The PDK used here is IHP SG13G2 with a modified .lib file: the timing, capacitance and power values were changed, while the .lef, .gds and wire RC files are unchanged. All results below are for the modified .lib, and differ from what the original PDK gives.

[src/rtl/manchester_framer_pkg.sv]
// rtl/manchester_framer_pkg.sv - shared constants and state encoding for the Manchester framer
//
// Holds the default preamble/SFD patterns, the CRC-8 polynomial and the
// framer state encoding so that neighbouring Manchester blocks agree on them.
package manchester_framer_pkg;

  localparam logic [7:0] PREAMBLE_BYTE_DEF = 8'hAA;
  localparam logic [7:0] SFD_BYTE_DEF      = 8'hD5;
  localparam logic [7:0] CRC8_POLY         = 8'h07;

  typedef enum logic [2:0] {
    ST_IDLE     = 3'd0,
    ST_PREAMBLE = 3'd1,
    ST_SFD      = 3'd2,
    ST_PAYLOAD  = 3'd3,
    ST_CRC      = 3'd4,
    ST_DRAIN    = 3'd5,
    ST_GAP      = 3'd6
  } state_t;

endpackage

[src/rtl/manchester_crc8.sv]
// rtl/manchester_crc8.sv - combinational CRC-8 byte update
//
// Ports:
//   crc_in  [7:0]  running CRC before this byte
//   data    [7:0]  byte folded into the CRC
//   crc_out [7:0]  running CRC after this byte
// Polynomial x^8+x^2+x+1 (0x07), MSB first, no reflection.
module manchester_crc8
  import manchester_framer_pkg::*;
(
  input  logic [7:0] crc_in,
  input  logic [7:0] data,
  output logic [7:0] crc_out
);

  logic [7:0] c;

  // Fold the whole byte in first, then shift out eight bits; equivalent to
  // the bit-serial register because the polynomial has no x^8 term stored.
  always_comb begin
    c = crc_in ^ data;
    for (int i = 0; i < 8; i++) begin
      c = c[7] ? ((c << 1) ^ CRC8_POLY) : (c << 1);
    end
    crc_out = c;
  end

endmodule

[src/rtl/manchester_framer.sv]
// rtl/manchester_framer.sv - wraps payload packets in preamble, SFD and idle gap
//
// Optional feature macro: MANCHESTER_FRAMER_CRC8_EN appends a CRC-8 byte
// computed over the emitted payload bytes.
//
// Ports:
//   aclk, aresetn        clock, asynchronous active-low reset
//   s_axis_t*            payload byte stream in, packets delimited by tlast
//   m_axis_t*            framed byte stream out (single output register)
//   busy                 high whenever the FSM is not idle
//   frame_err            one-cycle pulse when a payload is truncated
module manchester_framer
  import manchester_framer_pkg::*;
#(
  parameter int         PREAMBLE_LEN  = 2,
  parameter logic [7:0] PREAMBLE_BYTE = PREAMBLE_BYTE_DEF,
  parameter logic [7:0] SFD_BYTE      = SFD_BYTE_DEF,
  parameter int         IFG_CYCLES    = 16,
  parameter int         MAX_PAYLOAD   = 255
) (
  input  logic       aclk,
  input  logic       aresetn,
  input  logic [7:0] s_axis_tdata,
  input  logic       s_axis_tvalid,
  input  logic       s_axis_tlast,
  output logic       s_axis_tready,
  output logic [7:0] m_axis_tdata,
  output logic       m_axis_tvalid,
  output logic       m_axis_tlast,
  input  logic       m_axis_tready,
  output logic       busy,
  output logic       frame_err
);

  state_t      state, state_n;
  logic [3:0]  pre_cnt;
  logic [7:0]  byte_cnt;
  logic [15:0] gap_cnt;

  logic        load_ok;
  logic        ld;
  logic [7:0]  ld_data;
  logic        ld_last;
  logic        s_ready;
  logic        accept;
  logic        trunc_ev;

`ifdef MANCHESTER_FRAMER_CRC8_EN
  logic [7:0]  crc_q;
  logic [7:0]  crc_nxt;
  logic        trunc_q;

  manchester_crc8 u_crc8 (
    .crc_in  (crc_q),
    .data    (s_axis_tdata),
    .crc_out (crc_nxt)
  );
`endif

  // The output register can take a new byte when empty or draining this cycle.
  assign load_ok       = !m_axis_tvalid || m_axis_tready;
  assign accept        = s_ready && s_axis_tvalid;
  assign s_axis_tready = s_ready;
  assign busy          = (state != ST_IDLE);

  always_comb begin
    state_n  = state;
    ld       = 1'b0;
    ld_data  = 8'h00;
    ld_last  = 1'b0;
    s_ready  = 1'b0;
    trunc_ev = 1'b0;
    case (state)
      ST_IDLE: begin
        // The waiting payload byte is only observed here, never consumed.
        if (s_axis_tvalid && load_ok) begin
          ld      = 1'b1;
          ld_data = PREAMBLE_BYTE;
          state_n = (PREAMBLE_LEN == 1) ? ST_SFD : ST_PREAMBLE;
        end
      end
      ST_PREAMBLE: begin
        if (load_ok) begin
          ld      = 1'b1;
          ld_data = PREAMBLE_BYTE;
          if (pre_cnt == 4'(PREAMBLE_LEN - 1)) state_n = ST_SFD;
        end
      end
      ST_SFD: begin
        if (load_ok) begin
          ld      = 1'b1;
          ld_data = SFD_BYTE;
          state_n = ST_PAYLOAD;
        end
      end
      ST_PAYLOAD: begin
        s_ready = load_ok;
        if (s_axis_tvalid && load_ok) begin
          ld      = 1'b1;
          ld_data = s_axis_tdata;
          if (!s_axis_tlast && byte_cnt == 8'(MAX_PAYLOAD - 1)) trunc_ev = 1'b1;
`ifdef MANCHESTER_FRAMER_CRC8_EN
          ld_last = 1'b0;
          if (s_axis_tlast || trunc_ev) state_n = ST_CRC;
`else
          if (s_axis_tlast) begin
            ld_last = 1'b1;
            state_n = ST_GAP;
          end else if (trunc_ev) begin
            ld_last = 1'b1;
            state_n = ST_DRAIN;
          end
`endif
        end
      end
`ifdef MANCHESTER_FRAMER_CRC8_EN
      ST_CRC: begin
        if (load_ok) begin
          ld      = 1'b1;
          ld_data = crc_q;
          ld_last = 1'b1;
          state_n = trunc_q ? ST_DRAIN : ST_GAP;
        end
      end
`endif
      ST_DRAIN: begin
        s_ready = 1'b1;
        if (s_axis_tvalid && s_axis_tlast) state_n = ST_GAP;
      end
      ST_GAP: begin
        // Idle cycles are counted only once the final byte has left; the
        // IDLE cycle that follows supplies the last idle cycle of the gap.
        if (m_axis_tvalid) begin
          if (m_axis_tready && IFG_CYCLES <= 1) state_n = ST_IDLE;
        end else if ((int'(gap_cnt) + 1) >= (IFG_CYCLES - 1)) begin
          state_n = ST_IDLE;
        end
      end
      default: state_n = ST_IDLE;
    endcase
  end

  always_ff @(posedge aclk or negedge aresetn) begin
    if (!aresetn) begin
      state         <= ST_IDLE;
      m_axis_tdata  <= 8'h00;
      m_axis_tvalid <= 1'b0;
      m_axis_tlast  <= 1'b0;
      frame_err     <= 1'b0;
      pre_cnt       <= 4'd0;
      byte_cnt      <= 8'd0;
      gap_cnt       <= 16'd0;
    end else begin
      state     <= state_n;
      frame_err <= trunc_ev;

      if (ld) begin
        m_axis_tdata  <= ld_data;
        m_axis_tvalid <= 1'b1;
        m_axis_tlast  <= ld_last;
      end else if (m_axis_tvalid && m_axis_tready) begin
        m_axis_tvalid <= 1'b0;
        m_axis_tlast  <= 1'b0;
      end

      if (state == ST_IDLE) begin
        pre_cnt  <= ld ? 4'd1 : 4'd0;
        byte_cnt <= 8'd0;
      end else if (state == ST_PREAMBLE && ld) begin
        pre_cnt <= pre_cnt + 4'd1;
      end else if (state == ST_PAYLOAD && accept && byte_cnt != 8'hFF) begin
        byte_cnt <= byte_cnt + 8'd1;
      end

      if (state != ST_GAP)     gap_cnt <= 16'd0;
      else if (!m_axis_tvalid) gap_cnt <= gap_cnt + 16'd1;
    end
  end

`ifdef MANCHESTER_FRAMER_CRC8_EN
  always_ff @(posedge aclk or negedge aresetn) begin
    if (!aresetn) begin
      crc_q   <= 8'h00;
      trunc_q <= 1'b0;
    end else if (state == ST_IDLE) begin
      crc_q   <= 8'h00;
      trunc_q <= 1'b0;
    end else if (state == ST_PAYLOAD && accept) begin
      crc_q <= crc_nxt;
      if (trunc_ev) trunc_q <= 1'b1;
    end
  end
`endif

endmodule

[config.mk]
export PLATFORM = ihp-sg13g2
export DESIGN_NAME = manchester_framer
export DESIGN_NICKNAME = d
export VERILOG_FILES = /design/src/rtl/manchester_framer_pkg.sv /design/src/rtl/manchester_crc8.sv /design/src/rtl/manchester_framer.sv
export SDC_FILE = /design/constraint.sdc
export NUM_CORES = 1
export LEC_CHECK = 0
export ABC_AREA = 1
export CAP_MARGIN = 20
export CORE_MARGIN = 25
export CORE_UTILIZATION = 40
export CTS_CLUSTER_DIAMETER = 100
export DETAILED_ROUTE_END_ITERATION = 12
export DONT_BUFFER_PORTS = 1
export LIB_FILES = /design/modified/sg13g2_stdcell_typ_1p20V_25C.lib
export PLACE_DENSITY = 0.63
export SYNTH_ARGS = -nofsm -noshare
export SYNTH_HDL_FRONTEND = slang
export SYNTH_SLANG_ARGS = --single-unit
[constraint.sdc]
create_clock -name aclk -period 1.6 [get_ports aclk]
set_input_delay 0.32 -clock aclk [delete_from_list [all_inputs] [get_ports aclk]]
set_output_delay 0.32 -clock aclk [all_outputs]
set_load 0.03 [all_outputs]
[ihp-sg13g2_excerpts/config.mk]
# Excerpt of ihp-sg13g2/config.mk
# A value set with ?= is a default, which the design's own settings replace.
export DONT_USE_CELLS += \
sg13g2_lgcp_1 \
sg13g2_sighold \
sg13g2_slgcp_1 \
sg13g2_dfrbp_2
export IO_PLACER_V ?= Metal2
export IO_PLACER_H ?= Metal3
export CORE_MARGIN ?= 17.5
export PLACE_DENSITY ?= 0.65
export MIN_ROUTING_LAYER    ?= Metal2
export MAX_ROUTING_LAYER    ?= Metal5
[ihp-sg13g2_excerpts/tech.lef]
# Excerpt of ihp-sg13g2/lef/sg13g2_tech.lef
LAYER Metal2
  TYPE ROUTING ;
  DIRECTION VERTICAL ;
  PITCH 0.48 ;
  WIDTH 0.20 ;
END Metal2
LAYER Metal3
  TYPE ROUTING ;
  DIRECTION HORIZONTAL ;
  PITCH 0.42 ;
  WIDTH 0.20 ;
END Metal3
LAYER Metal4
  TYPE ROUTING ;
  DIRECTION VERTICAL ;
  PITCH 0.48 ;
  WIDTH 0.20 ;
END Metal4
LAYER Metal5
  TYPE ROUTING ;
  DIRECTION HORIZONTAL ;
  PITCH 0.42 ;
  WIDTH 0.20 ;
END Metal5
# Excerpt of ihp-sg13g2/lef/sg13g2_stdcell.lef
SITE CoreSite
  CLASS CORE ;
  SIZE 0.48 BY 3.78 ;
END CoreSite
[ihp-sg13g2_excerpts/setRC.tcl]
# Excerpt of ihp-sg13g2/setRC.tcl
# Resistance in kohm and capacitance in pF, per um of wire. Final timing uses extracted values instead.
set_layer_rc -layer Metal2 -resistance 2.53519E-03 -capacitance 1.69121E-04
set_layer_rc -layer Metal3 -resistance 1.54329E-03 -capacitance 1.82832E-04
set_layer_rc -layer Metal4 -resistance 6.31424E-04 -capacitance 1.66454E-04
set_layer_rc -layer Metal5 -resistance 6.84051E-04 -capacitance 8.57431E-05
set_wire_rc -signal -resistance 2.07259E-03 -capacitance 1.73072E-04
set_wire_rc -clock -resistance 2.48603E-03 -capacitance 1.44812E-04
[ihp-sg13g2_excerpts/modified/cells.lib]
/* modified .lib: these are not the original PDK's values */
/* An excerpt, not the whole library; the values are the modified ones that the flow read. It holds,
   for a selection of cell families, the type with the most total area after synthesis of the first
   run. It also covers part of the worst setup path after layout of the first run. Some of that
   path's arcs have their delay table, with only the index points near the path's slews and loads.
   Of an arc's conditions, only those that set its delay on the path are kept. Further tables are
   examples, with their first few index points only. Everything else is left out. */
/* /design/modified/sg13g2_stdcell_typ_1p20V_25C.lib (modified) */
library (sg13g2_stdcell_typ_1p20V_25C) {
  delay_model : table_lookup;
  capacitive_load_unit (1,pf);
  leakage_power_unit : "1pW";
  time_unit : "1ns";
  voltage_unit : "1V";
  input_threshold_pct_fall : 50;
  input_threshold_pct_rise : 50;
  nom_voltage : 1.2;
  output_threshold_pct_fall : 50;
  output_threshold_pct_rise : 50;
  slew_lower_threshold_pct_fall : 20;
  slew_lower_threshold_pct_rise : 20;
  slew_upper_threshold_pct_fall : 80;
  slew_upper_threshold_pct_rise : 80;
  power_lut_template (POWER_7x7ds1) {
    variable_1 : input_transition_time;
    variable_2 : total_output_net_capacitance;
  }
  lu_table_template (TIMING_DELAY_7x7ds1) {
    variable_1 : input_net_transition;
    variable_2 : total_output_net_capacitance;
  }
  power_lut_template (passive_POWER_7x1ds1) {
    variable_1 : input_transition_time;
  }
  cell (sg13g2_a21oi_1) {
    area : 9.072;
    cell_leakage_power : 101.885;
    pin (Y) {
      direction : "output";
      function : "!((A1*A2)+B1)";
      timing () {
        related_pin : "B1";
        timing_sense : negative_unate;
        timing_type : combinational;
        when : "(A1 * !A2)";
        cell_rise (TIMING_DELAY_7x7ds1) {
          index_1 ("0.0186, 0.0966");
          index_2 ("0.001, 0.0234");
          values ( \
            "0.073458, 0.295284", \
            "0.118647, 0.353778" \
          );
        }
      }
    }
    pin (A1) {
      direction : "input";
      capacitance : 0.00286322;
    }
    pin (A2) {
      direction : "input";
      capacitance : 0.00289702;
    }
    pin (B1) {
      direction : "input";
      capacitance : 0.00273438;
    }
  }
  cell (sg13g2_and2_1) {
    area : 9.072;
    cell_leakage_power : 82.566;
    pin (X) {
      direction : "output";
      function : "(A*B)";
      timing () {
        related_pin : "A";
        timing_sense : positive_unate;
        timing_type : combinational;
        cell_rise (TIMING_DELAY_7x7ds1) {
          index_1 ("0.0186, 0.0966, 0.174");
          index_2 ("0.001, 0.0234");
          values ( \
            "0.0689494, 0.140485", \
            "0.102427, 0.174975", \
            "0.124395, 0.197803" \
          );
        }
      }
    }
    pin (A) {
      direction : "input";
      capacitance : 0.00294937;
    }
    pin (B) {
      direction : "input";
      capacitance : 0.0029419;
    }
  }
  cell (sg13g2_buf_2) {
    area : 9.072;
    cell_leakage_power : 130.712;
    pin (X) {
      direction : "output";
      function : "A";
      timing () {
        related_pin : "A";
        timing_sense : positive_unate;
        timing_type : combinational;
        cell_rise (TIMING_DELAY_7x7ds1) {
          index_1 ("0.0186, 0.0966, 0.174");
          index_2 ("0.001, 0.0468, 0.078");
          values ( \
            "0.0527042, 0.11863, 0.159769", \
            "0.0878979, 0.15484, 0.195934", \
            "0.110669, 0.179003, 0.22016" \
          );
        }
      }
    }
    pin (A) {
      direction : "input";
      capacitance : 0.00303834;
    }
  }
  cell (sg13g2_dfrbpq_1) {
    area : 48.9888;
    cell_leakage_power : 500.306;
    pin (Q) {
      direction : "output";
      function : "IQ";
      timing () {
        related_pin : "CLK";
        timing_sense : non_unate;
        timing_type : rising_edge;
        cell_rise (TIMING_DELAY_7x7ds1) {
          index_1 ("0.0186, 0.0966");
          index_2 ("0.001, 0.0234, 0.039");
          values ( \
            "0.140681, 0.1994, 0.238385", \
            "0.174495, 0.233732, 0.272821" \
          );
        }
      }
    }
    pin (CLK) {
      direction : "input";
      capacitance : 0.00304665;
      internal_power () {
        rise_power (passive_POWER_7x1ds1) {
          index_1 ("0.0186, 0.0966, 0.174");
          values ( \
            "0.00651761, 0.00628969, 0.00630527" \
          );
        }
      }
    }
    pin (D) {
      direction : "input";
      capacitance : 0.00156158;
    }
    pin (RESET_B) {
      direction : "input";
      capacitance : 0.00559533;
    }
    ff (IQ,IQN) {
      clear : "RESET_B'";
      clocked_on : "CLK";
      next_state : "D";
    }
  }
  cell (sg13g2_inv_1) {
    area : 5.4432;
    cell_leakage_power : 40.322;
    pin (Y) {
      direction : "output";
      function : "!(A)";
      timing () {
        related_pin : "A";
        timing_sense : negative_unate;
        timing_type : combinational;
        cell_rise (TIMING_DELAY_7x7ds1) {
          index_1 ("0.0186, 0.0966");
          index_2 ("0.001, 0.0234");
          values ( \
            "0.0248833, 0.102725", \
            "0.0481984, 0.154129" \
          );
        }
      }
    }
    pin (A) {
      direction : "input";
      capacitance : 0.00260938;
    }
  }
  cell (sg13g2_nand2_1) {
    area : 7.2576;
    cell_leakage_power : 93.4324;
    pin (Y) {
      direction : "output";
      function : "!(A*B)";
      timing () {
        related_pin : "A";
        timing_sense : negative_unate;
        timing_type : combinational;
        cell_fall (TIMING_DELAY_7x7ds1) {
          index_1 ("0.0186, 0.0966, 0.174");
          index_2 ("0.001, 0.0234");
          values ( \
            "0.0337672, 0.139039", \
            "0.0592829, 0.185471", \
            "0.0736654, 0.225342" \
          );
        }
      }
      internal_power () {
        related_pin : "B";
        rise_power (POWER_7x7ds1) {
          index_1 ("0.0186, 0.0966");
          index_2 ("0.001, 0.0234");
          values ( \
            "0.00159206, 0.00171248", \
            "0.00146756, 0.00160138" \
          );
        }
      }
    }
    pin (A) {
      direction : "input";
      capacitance : 0.00268391;
    }
    pin (B) {
      direction : "input";
      capacitance : 0.00276965;
    }
  }
  cell (sg13g2_nor2_1) {
    area : 7.2576;
    cell_leakage_power : 71.3142;
    pin (Y) {
      direction : "output";
      function : "!(A+B)";
      timing () {
        related_pin : "B";
        timing_sense : negative_unate;
        timing_type : combinational;
        cell_rise (TIMING_DELAY_7x7ds1) {
          index_1 ("0.0186, 0.0966");
          index_2 ("0.001, 0.0234");
          values ( \
            "0.0304816, 0.14438", \
            "0.0501537, 0.174742" \
          );
        }
      }
      internal_power () {
        related_pin : "B";
        rise_power (POWER_7x7ds1) {
          index_1 ("0.0186, 0.0966, 0.174");
          index_2 ("0.001, 0.0234, 0.039");
          values ( \
            "0.00135263, 0.00160562, 0.00160714", \
            "0.00130212, 0.00145224, 0.00147375", \
            "0.00139542, 0.00143885, 0.00145038" \
          );
        }
      }
    }
    pin (A) {
      direction : "input";
      capacitance : 0.00325353;
    }
    pin (B) {
      direction : "input";
      capacitance : 0.00312339;
    }
  }
  cell (sg13g2_o21ai_1) {
    area : 9.072;
    cell_leakage_power : 122.841;
    pin (Y) {
      direction : "output";
      function : "!((A1+A2)*B1)";
      timing () {
        related_pin : "A2";
        timing_sense : negative_unate;
        timing_type : combinational;
        cell_fall (TIMING_DELAY_7x7ds1) {
          index_1 ("0.0186, 0.0966, 0.174");
          index_2 ("0.001, 0.0234, 0.039");
          values ( \
            "0.0373563, 0.126989, 0.187967", \
            "0.0594373, 0.160304, 0.222069", \
            "0.0715077, 0.187769, 0.252462" \
          );
        }
      }
    }
    pin (A1) {
      direction : "input";
      capacitance : 0.00451788;
    }
    pin (A2) {
      direction : "input";
      capacitance : 0.0044764;
    }
    pin (B1) {
      direction : "input";
      capacitance : 0.0043009;
    }
  }
  cell (sg13g2_xnor2_1) {
    area : 14.5152;
    cell_leakage_power : 128.546;
    pin (Y) {
      direction : "output";
      function : "!(A^B)";
      timing () {
        related_pin : "A";
        timing_sense : non_unate;
        timing_type : combinational;
        cell_rise (TIMING_DELAY_7x7ds1) {
          index_1 ("0.0186, 0.0966");
          index_2 ("0.001, 0.0234");
          values ( \
            "0.0620116, 0.212513", \
            "0.0934091, 0.249185" \
          );
        }
      }
    }
    pin (A) {
      direction : "input";
      capacitance : 0.00584666;
    }
    pin (B) {
      direction : "input";
      capacitance : 0.00529184;
    }
  }
}
(results with the modified .lib)
Use of the excerpt's cells after synthesis of the first run
Cells by type: dfrbpq_1 (count 42, total area 2057.5 um^2); nor2_1 (count 42, total area 304.8 um^2); nand2_1 (count 40, total area 290.3 um^2); inv_1 (count 42, total area 228.6 um^2); o21ai_1 (count 19, total area 172.4 um^2); a21oi_1 (count 5, total area 45.4 um^2); xnor2_1 (count 2, total area 29.0 um^2); and2_1 (count 1, total area 9.1 um^2); buf_2 (count 1, total area 9.1 um^2); types not in the excerpt (11) (count 67, total area 649.6 um^2); all cells (count 261, total area 3795.7 um^2).

Worst setup path after layout of the first run, arc by arc
Extracted parasitics: loads include the wires, and delays are computed at the effective capacitance, not at the whole load.

Path kind: register to register. Clock arrival at the launching flip-flop: 0.2204 ns.

Arcs: dfrbpq_1 (arc CLK to Q, edge in and out rise to rise, input wire delay 0.0000 ns, input slew 0.0448 ns, fanout 4, output load 0.0189 pF, cell delay 0.1990 ns); inv_1 (arc A to Y, edge in and out rise to fall, input wire delay 0.0002 ns, input slew 0.0759 ns, fanout 4, output load 0.0182 pF, cell delay 0.1079 ns); nor2_1 (arc B to Y, edge in and out fall to rise, input wire delay 0.0001 ns, input slew 0.0891 ns, fanout 3, output load 0.0126 pF, cell delay 0.1122 ns); inv_1 (arc A to Y, edge in and out rise to fall, input wire delay 0.0001 ns, input slew 0.1085 ns, fanout 3, output load 0.0151 pF, cell delay 0.1120 ns); nor3_1 (arc C to Y, edge in and out fall to rise, input wire delay 0.0001 ns, input slew 0.0852 ns, fanout 3, output load 0.0186 pF, cell delay 0.2042 ns); nor2b_1 (arc B_N to Y, edge in and out rise to rise, input wire delay 0.0003 ns, input slew 0.2264 ns, fanout 3, output load 0.0114 pF, cell delay 0.1708 ns); nand2_1 (arc A to Y, edge in and out rise to fall, input wire delay 0.0001 ns, input slew 0.0958 ns, fanout 1, output load 0.0029 pF, cell delay 0.0698 ns); inv_1 (arc A to Y, edge in and out fall to rise, input wire delay 0.0000 ns, input slew 0.0482 ns, fanout 3, output load 0.0107 pF, cell delay 0.0719 ns); nand2_1 (arc A to Y, edge in and out rise to fall, input wire delay 0.0001 ns, input slew 0.0661 ns, fanout 1, output load 0.0032 pF, cell delay 0.0609 ns); inv_1 (arc A to Y, edge in and out fall to rise, input wire delay 0.0000 ns, input slew 0.0434 ns, fanout 3, output load 0.0142 pF, cell delay 0.0832 ns); o21ai_1 (arc A2 to Y, edge in and out rise to fall, input wire delay 0.0002 ns, input slew 0.0818 ns, fanout 1, output load 0.0033 pF, cell delay 0.0653 ns); a21oi_1 (arc B1 to Y, edge in and out fall to rise, input wire delay 0.0000 ns, input slew 0.0561 ns, fanout 1, output load 0.0022 pF, cell delay 0.1069 ns).

Data arrival time: 1.5857 ns. Data required time: 1.6990 ns. Setup slack: 0.1133 ns.

(results with the modified .lib)
==> impl_metrics.yaml, run 1 <==
outcome:
  status: "complete, no violations"
sta:
  finalCriticalPeriod_ns: 1.49
  maxSlewViolCount: 0
  fin_crit_sh: 0.929
  max_freq_ghz: 0.673
  relSlewSlack: 0.875
  setup_viol: 0
  drv_fanout: 0
  hold_violations: 0
  rsz0062_at_grt: "yes"
  clock_skew_ns: 0.00624
  tightestPinTransition_ns: 0.313
clock_tree:
  numCtsBuffers: 9
  clock-sinks: 42
  clk_path_buf_depth: 2
  cts_root_buf: "buf_4"
  tritoncts: "built"
  cts_hold_buffers: 0
  htreeDepth: 3
  insertion_delay_ns: 0.22
  path_clk_slew_ns: 0.04
min_path:
  hold_class: "input pin to asynchronous set/reset pin"
detailed_routing:
  drt_iter0_drc: 92
  wl_per_cell_um: 22.0
  vias: 1659
  ant_nets: 0
  drc: 0
  via_per_inst: 5.78
  drt-total-wl_um: 6320
  dr.pass1.iters: 4
floorplan:
  die-width_um: 147
  die_h_um: 147
  ios: 26
  start_util: 0.414
  n_tap_cell: 0
  core_um2: 9160
  dieArea_um2: 21700
  rows: 25
yosys:
  synthDistinctLibCells: 20
  synth_cells: 261
  synth-main-ff-cell: "dfrbpq_1"
  seq_area_frac_synth: 0.542
  syn_nets: 274
  syn_avg_cell_area_um2: 14.5
  yosysWarnings: 1
  yosysTopAreaCell: "dfrbpq_1"
  netlist_area_um2: 3800
  yosys-top-cells-area: "dfrbpq_1, nor2_1, nand2_1"
  ys_ff_latch: 42
  synth.top_cell.area_share: 0.542
  synth_commonest_cells: "dfrbpq_1, inv_1, nor2_1"
layout:
  nNetsFinal: 296
  postLayoutCellArea_um2: 4060
  diodes: 0
  layout-drive-gt1-share: 0.0836
  post-route-util: 0.444
  area_delta_synth_final_pct: 7.07
setup_path:
  crit_buf_inv: 4
  crit_fanout: 4
  cp_slowest_stage_delay_ns: 0.20
  critical_path.cell_chain: "inv_1 -> nor2_1 -> inv_1 -> nor3_1 -> nor2b_1 -> nand2_1 -> inv_1 -> nand2_1 -> inv_1 -> o21ai_1 -> a21oi_1"
  cp-end-kind: "flop"
  crit_path_frequent_cell: "inv_1"
  arrival_ns: 1.59
  critPathTopFamily: "simple AND/OR/NAND/NOR gates"
  r2r_start: "state[0]"
  required_ns: 1.70
  path_depth: 11
  worst_setup_path_start_kind: "flop"
  reg2reg_depth: 11
  rrSetupSlack_ns: 0.11
  r2r_end: "pre_cnt[3]"
  cpMaxStageDelayCell: "dfrbpq_1"
  crit_end: "pre_cnt[3]"
  crit_start: "state[0]"
  worstSetupPathType: "flop to flop"
run:
  maxCapViolations: 0
pwr:
  power_uw: 2200
  pwr-share-comb: 0.251
  seqPwrFrac: 0.528
  ir_worst_vdd_uv: 4090
  p_leak_uw: 0.261
  p_int_uw: 1370
  power_density_nw_per_um2: 541
  swShare: 0.378
  clkPwrFrac: 0.221
  power_switching_uw: 830
grt:
  track_usage: 0.0418
  grt_max_degree: 43
  grt_pass1_wl_um: 10100
  gr-total-overflow: 0
  antenna_found_initial: 0
  first_global_vias: 1688
place:
  place.gp.congestion: 0.466
  port_buffers: 0
  dp_hpwl_um: 4800
  dpl_cell_area_um2: 3860
==> routing by layer <==
metal,vias up,wire [um],global-route usage
Metal5,-,0,0
Metal1,924,-,-
Metal3,17,2500,0.0643
Metal4,0,103,0
Metal2,718,3710,0.108
==> flip-flops by register name, summed over array words and instances (netlist names) <==
signal / cells
pre_cnt: 4
m_axis_tlast: 1
state: 3
gap_cnt: 16
frame_err: 1
m_axis_tvalid: 1
byte_cnt: 8
m_axis_tdata: 8
==> repair_timing <==
| action | in CTS | in global routing |
|---|---|---|
| gates resized for setup | 0 | 2 |
| setup buffers | 0 | 2 |
| setup endpoints to repair | 0 | 12 |
==> worst min-delay path by stage <==
stage | endpoint | slack, ns
detailed placement | gap_cnt[9] | 0.27
global placement | gap_cnt[9] | 0.26
global route | m_axis_tdata[7] | 0.18
floorplan | gap_cnt[9] | 0.24
finish | byte_cnt[3] | 0.19
CTS | m_axis_tdata[5] | 0.20
==> power groups by stage <==
| stage | Combinational [uW] | Sequential [uW] | Clock (uW) |
|---|---|---|---|
| 3_3_place_gp | 546 | 1180 | 0 |
| 3_5_place_dp | 552 | 1180 | 0 |
| 6_report | 552 | 1160 | 485 |
| 2_1_floorplan | 391 | 1160 | 0 |
| 4_1_cts | 555 | 1170 | 499 |
| 5_1_grt | 644 | 1180 | 543 |
==> cell families after synthesis <==
logic type,Yosys count,share of synthesized area
flops,42,0.542
xor+xnor,2,0.00765
buf+inv,44,0.0645
simple gates,146,0.317
compound gates,27,0.0684
==> cell usage in the layout (no fill, tap or decap), types with 5 or more instances in the layout <==
| cell type | Yosys | layout |
|---|---|---|
| a21oi_1 | 5 | 5 |
| buf_1 | 1 | 11 |
| buf_2 | 1 | 8 |
| buf_4 | 0 | 9 |
| dfrbpq_1 | 42 | 42 |
| inv_1 | 42 | 41 |
| nand2_1 | 40 | 40 |
| nand3_1 | 17 | 17 |
| nor2_1 | 42 | 42 |
| nor3_1 | 28 | 28 |
| o21ai_1 | 19 | 19 |
==> area by class of cell <==
type	instances	area [um^2]
clock buffer	15	185
fill	593	5100
inverter	42	230
multi-input combinational	175	1490
sequential	42	2060
timing repair buffer	13	98.0
==> per-stage QoR <==
stage          std cells  hold slack, ns  TNS (ns)  setup WS, ns
3_3_place_gp         270           0.256         0         0.112
5_1_grt              287           0.182    -0.170       -0.0422
3_5_place_dp         270           0.265         0         0.117
2_1_floorplan        261           0.245         0         0.290
6_report             287           0.188         0         0.113
4_1_cts              285           0.197         0        0.0466
Note: power is estimated with default switching activity, not from simulation.
==> run 2, diff against run 1 <==
--- a/config.mk
+++ b/config.mk
@@ -13,7 +13,7 @@
 export DETAILED_ROUTE_END_ITERATION = 12
 export DONT_BUFFER_PORTS = 1
 export LIB_FILES = /design/modified/sg13g2_stdcell_typ_1p20V_25C.lib
-export PLACE_DENSITY = 0.63
+export PLACE_DENSITY_LB_ADDON = 0.05
 export SYNTH_ARGS = -nofsm -noshare
 export SYNTH_HDL_FRONTEND = slang
 export SYNTH_SLANG_ARGS = --single-unit
(results with the modified .lib)
==> impl_metrics.yaml, run 2 (synthesis results as in run 1) <==
detailed_routing:
  drt-total-wl_um: 6500
  metal3_length_um: 2780
  drc: 0
  ant_nets: 0
  via_per_inst: 5.81
  dr_wl_metal4_um: 82
  drt_iter0_drc: 92
  dr.pass1.iters: 4
  vias: 1697
  drt-metal2-wl_um: 3640
  wl_per_cell_um: 22.3
place:
  dp_cells: 272
  port_buffers: 0
  dpl_cell_area_um2: 3870
  dp_hpwl_um: 4840
  pre_cts_ws_ns: 0.0944
  place.gp.congestion: 0.464
clock_tree:
  clock-sinks: 42
  htreeDepth: 3
  clk_path_buf_depth: 2
  path_clk_slew_ns: 0.04
  tritoncts: "built"
  insertion_delay_ns: 0.22
  cts_root_buf: "buf_4"
  numCtsBuffers: 9
grt:
  first_global_vias: 1755
  grt_pass1_wl_um: 10300
  grt_max_degree: 43
  track_usage: 0.0430
  gr-total-overflow: 0
  antenna_found_initial: 0
setup_path:
  rrSetupSlack_ns: 0.12
  arrival_ns: 1.59
  worst_setup_path_start_kind: "flop"
  crit_fanout: 4
  worstSetupPathType: "flop to flop"
  required_ns: 1.71
  cp-end-kind: "flop"
floorplan:
  die_h_um: 147
  core_um2: 9160
  start_util: 0.414
  dieArea_um2: 21700
  die-width_um: 147
  ios: 26
  rows: 25
  n_tap_cell: 0
sta:
  hold_violations: 0
  relSlewSlack: 0.875
  fin_crit_sh: 0.926
  finalCriticalPeriod_ns: 1.48
  tightestPinTransition_ns: 0.314
  maxSlewViolCount: 0
  drv_fanout: 0
  hold_ws_ns: 0.192
  tns_ns: 0
  max_freq_ghz: 0.675
  rsz0062_at_grt: "no"
  setup_viol: 0
  setup_ws_ns: 0.119
  clock_skew_ns: 0.00447
layout:
  area_delta_synth_final_pct: 8.37
  layout-drive-gt1-share: 0.0925
  fillers: 578
  diodes: 0
  largest_register_ffs: 16
  nNetsFinal: 301
  reg.largest.list: "gap_cnt x16, byte_cnt x8, m_axis_tdata x8"
  largest-register: "gap_cnt"
  fin_cells: 292
  final_cell_mix: "dfrbpq_1, nor2_1, inv_1, nand2_1, nor3_1"
  final_common_cell: "dfrbpq_1"
  postLayoutCellArea_um2: 4110
outcome:
  status: "complete, no violations"
pwr:
  p_leak_uw: 0.259
  ir_worst_vdd_uv: 3220
  power_density_nw_per_um2: 541
run:
  maxCapViolations: 0
min_path:
  hold_class: "input pin to asynchronous set/reset pin"
==> run 2: path summary, 6_finish.rpt <==
| kind | from | end | cells after the start |
|---|---|---|---|
| worst max-delay path | gap_cnt[1] | gap_cnt[15] | 11 |
| max in group asynchronous | aresetn | gap_cnt[5] | 0 |
| min in group aclk | s_axis_tdata[3] | m_axis_tdata[3] | 2 |
| worst max register to register | gap_cnt[1] | gap_cnt[15] | 11 |
| worst min register to register | gap_cnt[9] | gap_cnt[9] | 2 |
| worst min-delay path | aresetn | m_axis_tdata[4] | 0 |
==> run 2: metal layers <==
metal,global-route usage,vias up,part of all wire
Metal4,0,0,0.013
Metal1,-,934,-
Metal2,0.109,746,0.56
Metal5,0,-,0
Metal3,0.0679,17,0.43
==> run 2: critical path: stages, from the launching register on <==
cell	delay (ns)
dfrbpq_1	0.19
nand2_2	0.09
nor2_2	0.10
nand3_1	0.16
nor3_2	0.11
nand3_1	0.19
nor3_2	0.14
nand3_1	0.11
buf_2	0.10
buf_1	0.06
nor3_1	0.08
nor3_1	0.05
==> run 2: repair_timing <==
action / 4_1_cts / 5_1_grt
gates resized for setup: 0 / 5
hold buffers: 0 / 0
setup buffers: 0 / 5
endpoints found under the setup margin: 0 / 6
hold endpoints to repair: 0 / 0
==> run 2: per-stage QoR <==
step                total power (uW)   util
detailed placement              1740  0.423
global placement                1750  0.423
CTS                             2250  0.443
global route                    2400  0.449
floorplan                       1550      -
finish                          2220  0.449
==> run 2: power by group <==
group          total, uW  switching [uW]  internal, uW
Combinational        565             419           146
Clock                497             263           234
Sequential          1160             168           995
Total               2220             850          1370
==> run 2: layout make-up <==
type,count,area [um^2],share of cell area
inverters,42,232,0.0565
flip-flops and latches,42,2060,0.500
multi-input cells,175,1500,0.366
clock buffers,15,185,0.0450
repair buffers,18,134,0.0326
==> run 3, diff against run 2 <==
--- a/config.mk
+++ b/config.mk
@@ -10,6 +10,7 @@
 export CORE_MARGIN = 25
 export CORE_UTILIZATION = 40
 export CTS_CLUSTER_DIAMETER = 100
+export CTS_CLUSTER_SIZE = 6
 export DETAILED_ROUTE_END_ITERATION = 12
 export DONT_BUFFER_PORTS = 1
 export LIB_FILES = /design/modified/sg13g2_stdcell_typ_1p20V_25C.lib
==> constraint.sdc (replaced) <==
create_clock -name aclk -period 1.5 [get_ports aclk]
set_input_delay 0.3 -clock aclk [delete_from_list [all_inputs] [get_ports aclk]]
set_output_delay 0.3 -clock aclk [all_outputs]
set_load 0.03 [all_outputs]
(results with the modified .lib)
==> impl_metrics.yaml, run 3 (synthesis results as in run 1) <==
outcome:
  status: "complete, no violations"
pwr:
  power_uw: 2410
  ir_worst_vdd_uv: 4740
  power_density_nw_per_um2: 575
  p_leak_uw: 0.258
floorplan:
  n_tap_cell: 0
  die-width_um: 147
  die_h_um: 147
  rows: 25
  ios: 26
  start_util: 0.414
  core_um2: 9160
  dieArea_um2: 21700
detailed_routing:
  via_per_inst: 5.68
  drt-metal2-wl_um: 3800
  dr.pass1.iters: 4
  dr_wl_metal4_um: 69
  ant_nets: 0
  drt-total-wl_um: 6680
  drt_iter0_drc: 88
  metal3_length_um: 2810
  drc: 0
  vias: 1697
  wl_per_cell_um: 22.4
setup_path:
  critical_path.cell_chain: "nand2_2 -> nor2_2 -> nand3_1 -> nor3_2 -> nand3_1 -> nor3_2 -> nand3_1 -> nor2_1 -> nor2_1 -> nor3_2"
  worstSetupPathType: "flop to flop"
  required_ns: 1.62
  reg2reg_depth: 10
  cp-end-kind: "flop"
  cp_slowest_stage_delay_ns: 0.18
  crit_fanout: 4
  cpMaxStageDelayCell: "dfrbpq_2"
  arrival_ns: 1.54
  worst_setup_path_start_kind: "flop"
layout:
  diodes: 0
  fin_cells: 299
  final_common_cell: "nor2_1"
  post-route-util: 0.458
  area_delta_synth_final_pct: 10.6
  reg.largest.list: "gap_cnt x16, byte_cnt x8, m_axis_tdata x8"
  layout-drive-gt1-share: 0.120
  largest-register: "gap_cnt"
  nNetsFinal: 308
  final_cell_mix: "nor2_1, inv_1, nand2_1"
  largest_register_ffs: 16
sta:
  maxSlewViolCount: 0
  clock_skew_ns: 0.00418
  setup_ws_ns: 0.0778
  fin_crit_sh: 0.948
  hold_violations: 0
  tightestPinTransition_ns: 0.325
  finalCriticalPeriod_ns: 1.42
  relSlewSlack: 0.870
  drv_fanout: 0
  max_freq_ghz: 0.703
  rsz0062_at_grt: "yes"
  setup_viol: 0
clock_tree:
  clk_path_buf_depth: 2
  clock-sinks: 42
  path_clk_slew_ns: 0.05
  cts_root_buf: "buf_4"
  insertion_delay_ns: 0.23
  tritoncts: "built"
  cts_hold_buffers: 0
  htreeDepth: 3
  numCtsBuffers: 9
run:
  maxCapViolations: 0
grt:
  track_usage: 0.0453
  antenna_found_initial: 0
  first_global_vias: 1797
  grt_max_degree: 43
  gr-total-overflow: 0
  grt_pass1_wl_um: 10700
place:
  pre_cts_ws_ns: 0.00410
  place.gp.congestion: 0.465
  dp_hpwl_um: 4830
  port_buffers: 0
  dp_cells: 276
min_path:
  hold_class: "input pin to asynchronous set/reset pin"
## run 3: cell types whose count changed in the layout (fill, tap and decap cells not counted), sizes merged
cell	previous run	this run
buf	33	40
## run 3: critical path: cells and delay by family, from the launching register on
kind / cells / cell delay [ns]
AND/OR/NAND/NOR: 10 / 1.12
flip-flops: 1 / 0.18
## run 3: final cells by class
type                            count  area (um^2)
Clock buffer                       15          185
Sequential cell                    42         2060
Multi-Input combinational cell    175         1530
Inverter                           42          238
Timing Repair Buffer               25          185
Fill cell                         572         4960
## run 3: through the flow
step	setup TNS, ns	hold WS, ns	area [um^2]
after detailed placement	0	0.260	3900
after floorplan	0	0.245	3800
after global routing	-0.0471	0.151	4200
after CTS	-0.00391	0.168	4100
after global placement	-0.0119	0.255	3900
final	0	0.163	4200
## run 3: repair_timing
action	4_1_cts	5_1_grt
setup endpoints to repair	2	22
pin swaps	3	10
resized for setup	1	15
setup buffers	2	6
## run 3: report_power, final
group / internal [uW] / total [uW] / switching [uW]
registers: 1060 / 1240 / 180
clock network: 249 / 546 / 297
logic: 167 / 625 / 458
## run 3: metal layers
layer / part of all wire / up-vias / GRT usage
Metal1: - / 946 / -
Metal2: 0.57 / 730 / 0.117
Metal3: 0.42 / 21 / 0.0696
Metal4: 0.010 / 0 / 0
Metal5: 0 / - / 0
## run 3: worst paths after layout
kind	startpoint	end	slack (ns)
setup reg to reg	gap_cnt[1]	gap_cnt[15]	0.08
setup / recovery	gap_cnt[1]	gap_cnt[15]	0.08
hold reg to reg	gap_cnt[9]	gap_cnt[9]	0.27
hold / removal	aresetn	m_axis_tdata[4]	0.16
max in group asynchronous	aresetn	state[0]	1.31
min in group aclk	s_axis_tdata[3]	m_axis_tdata[3]	0.21
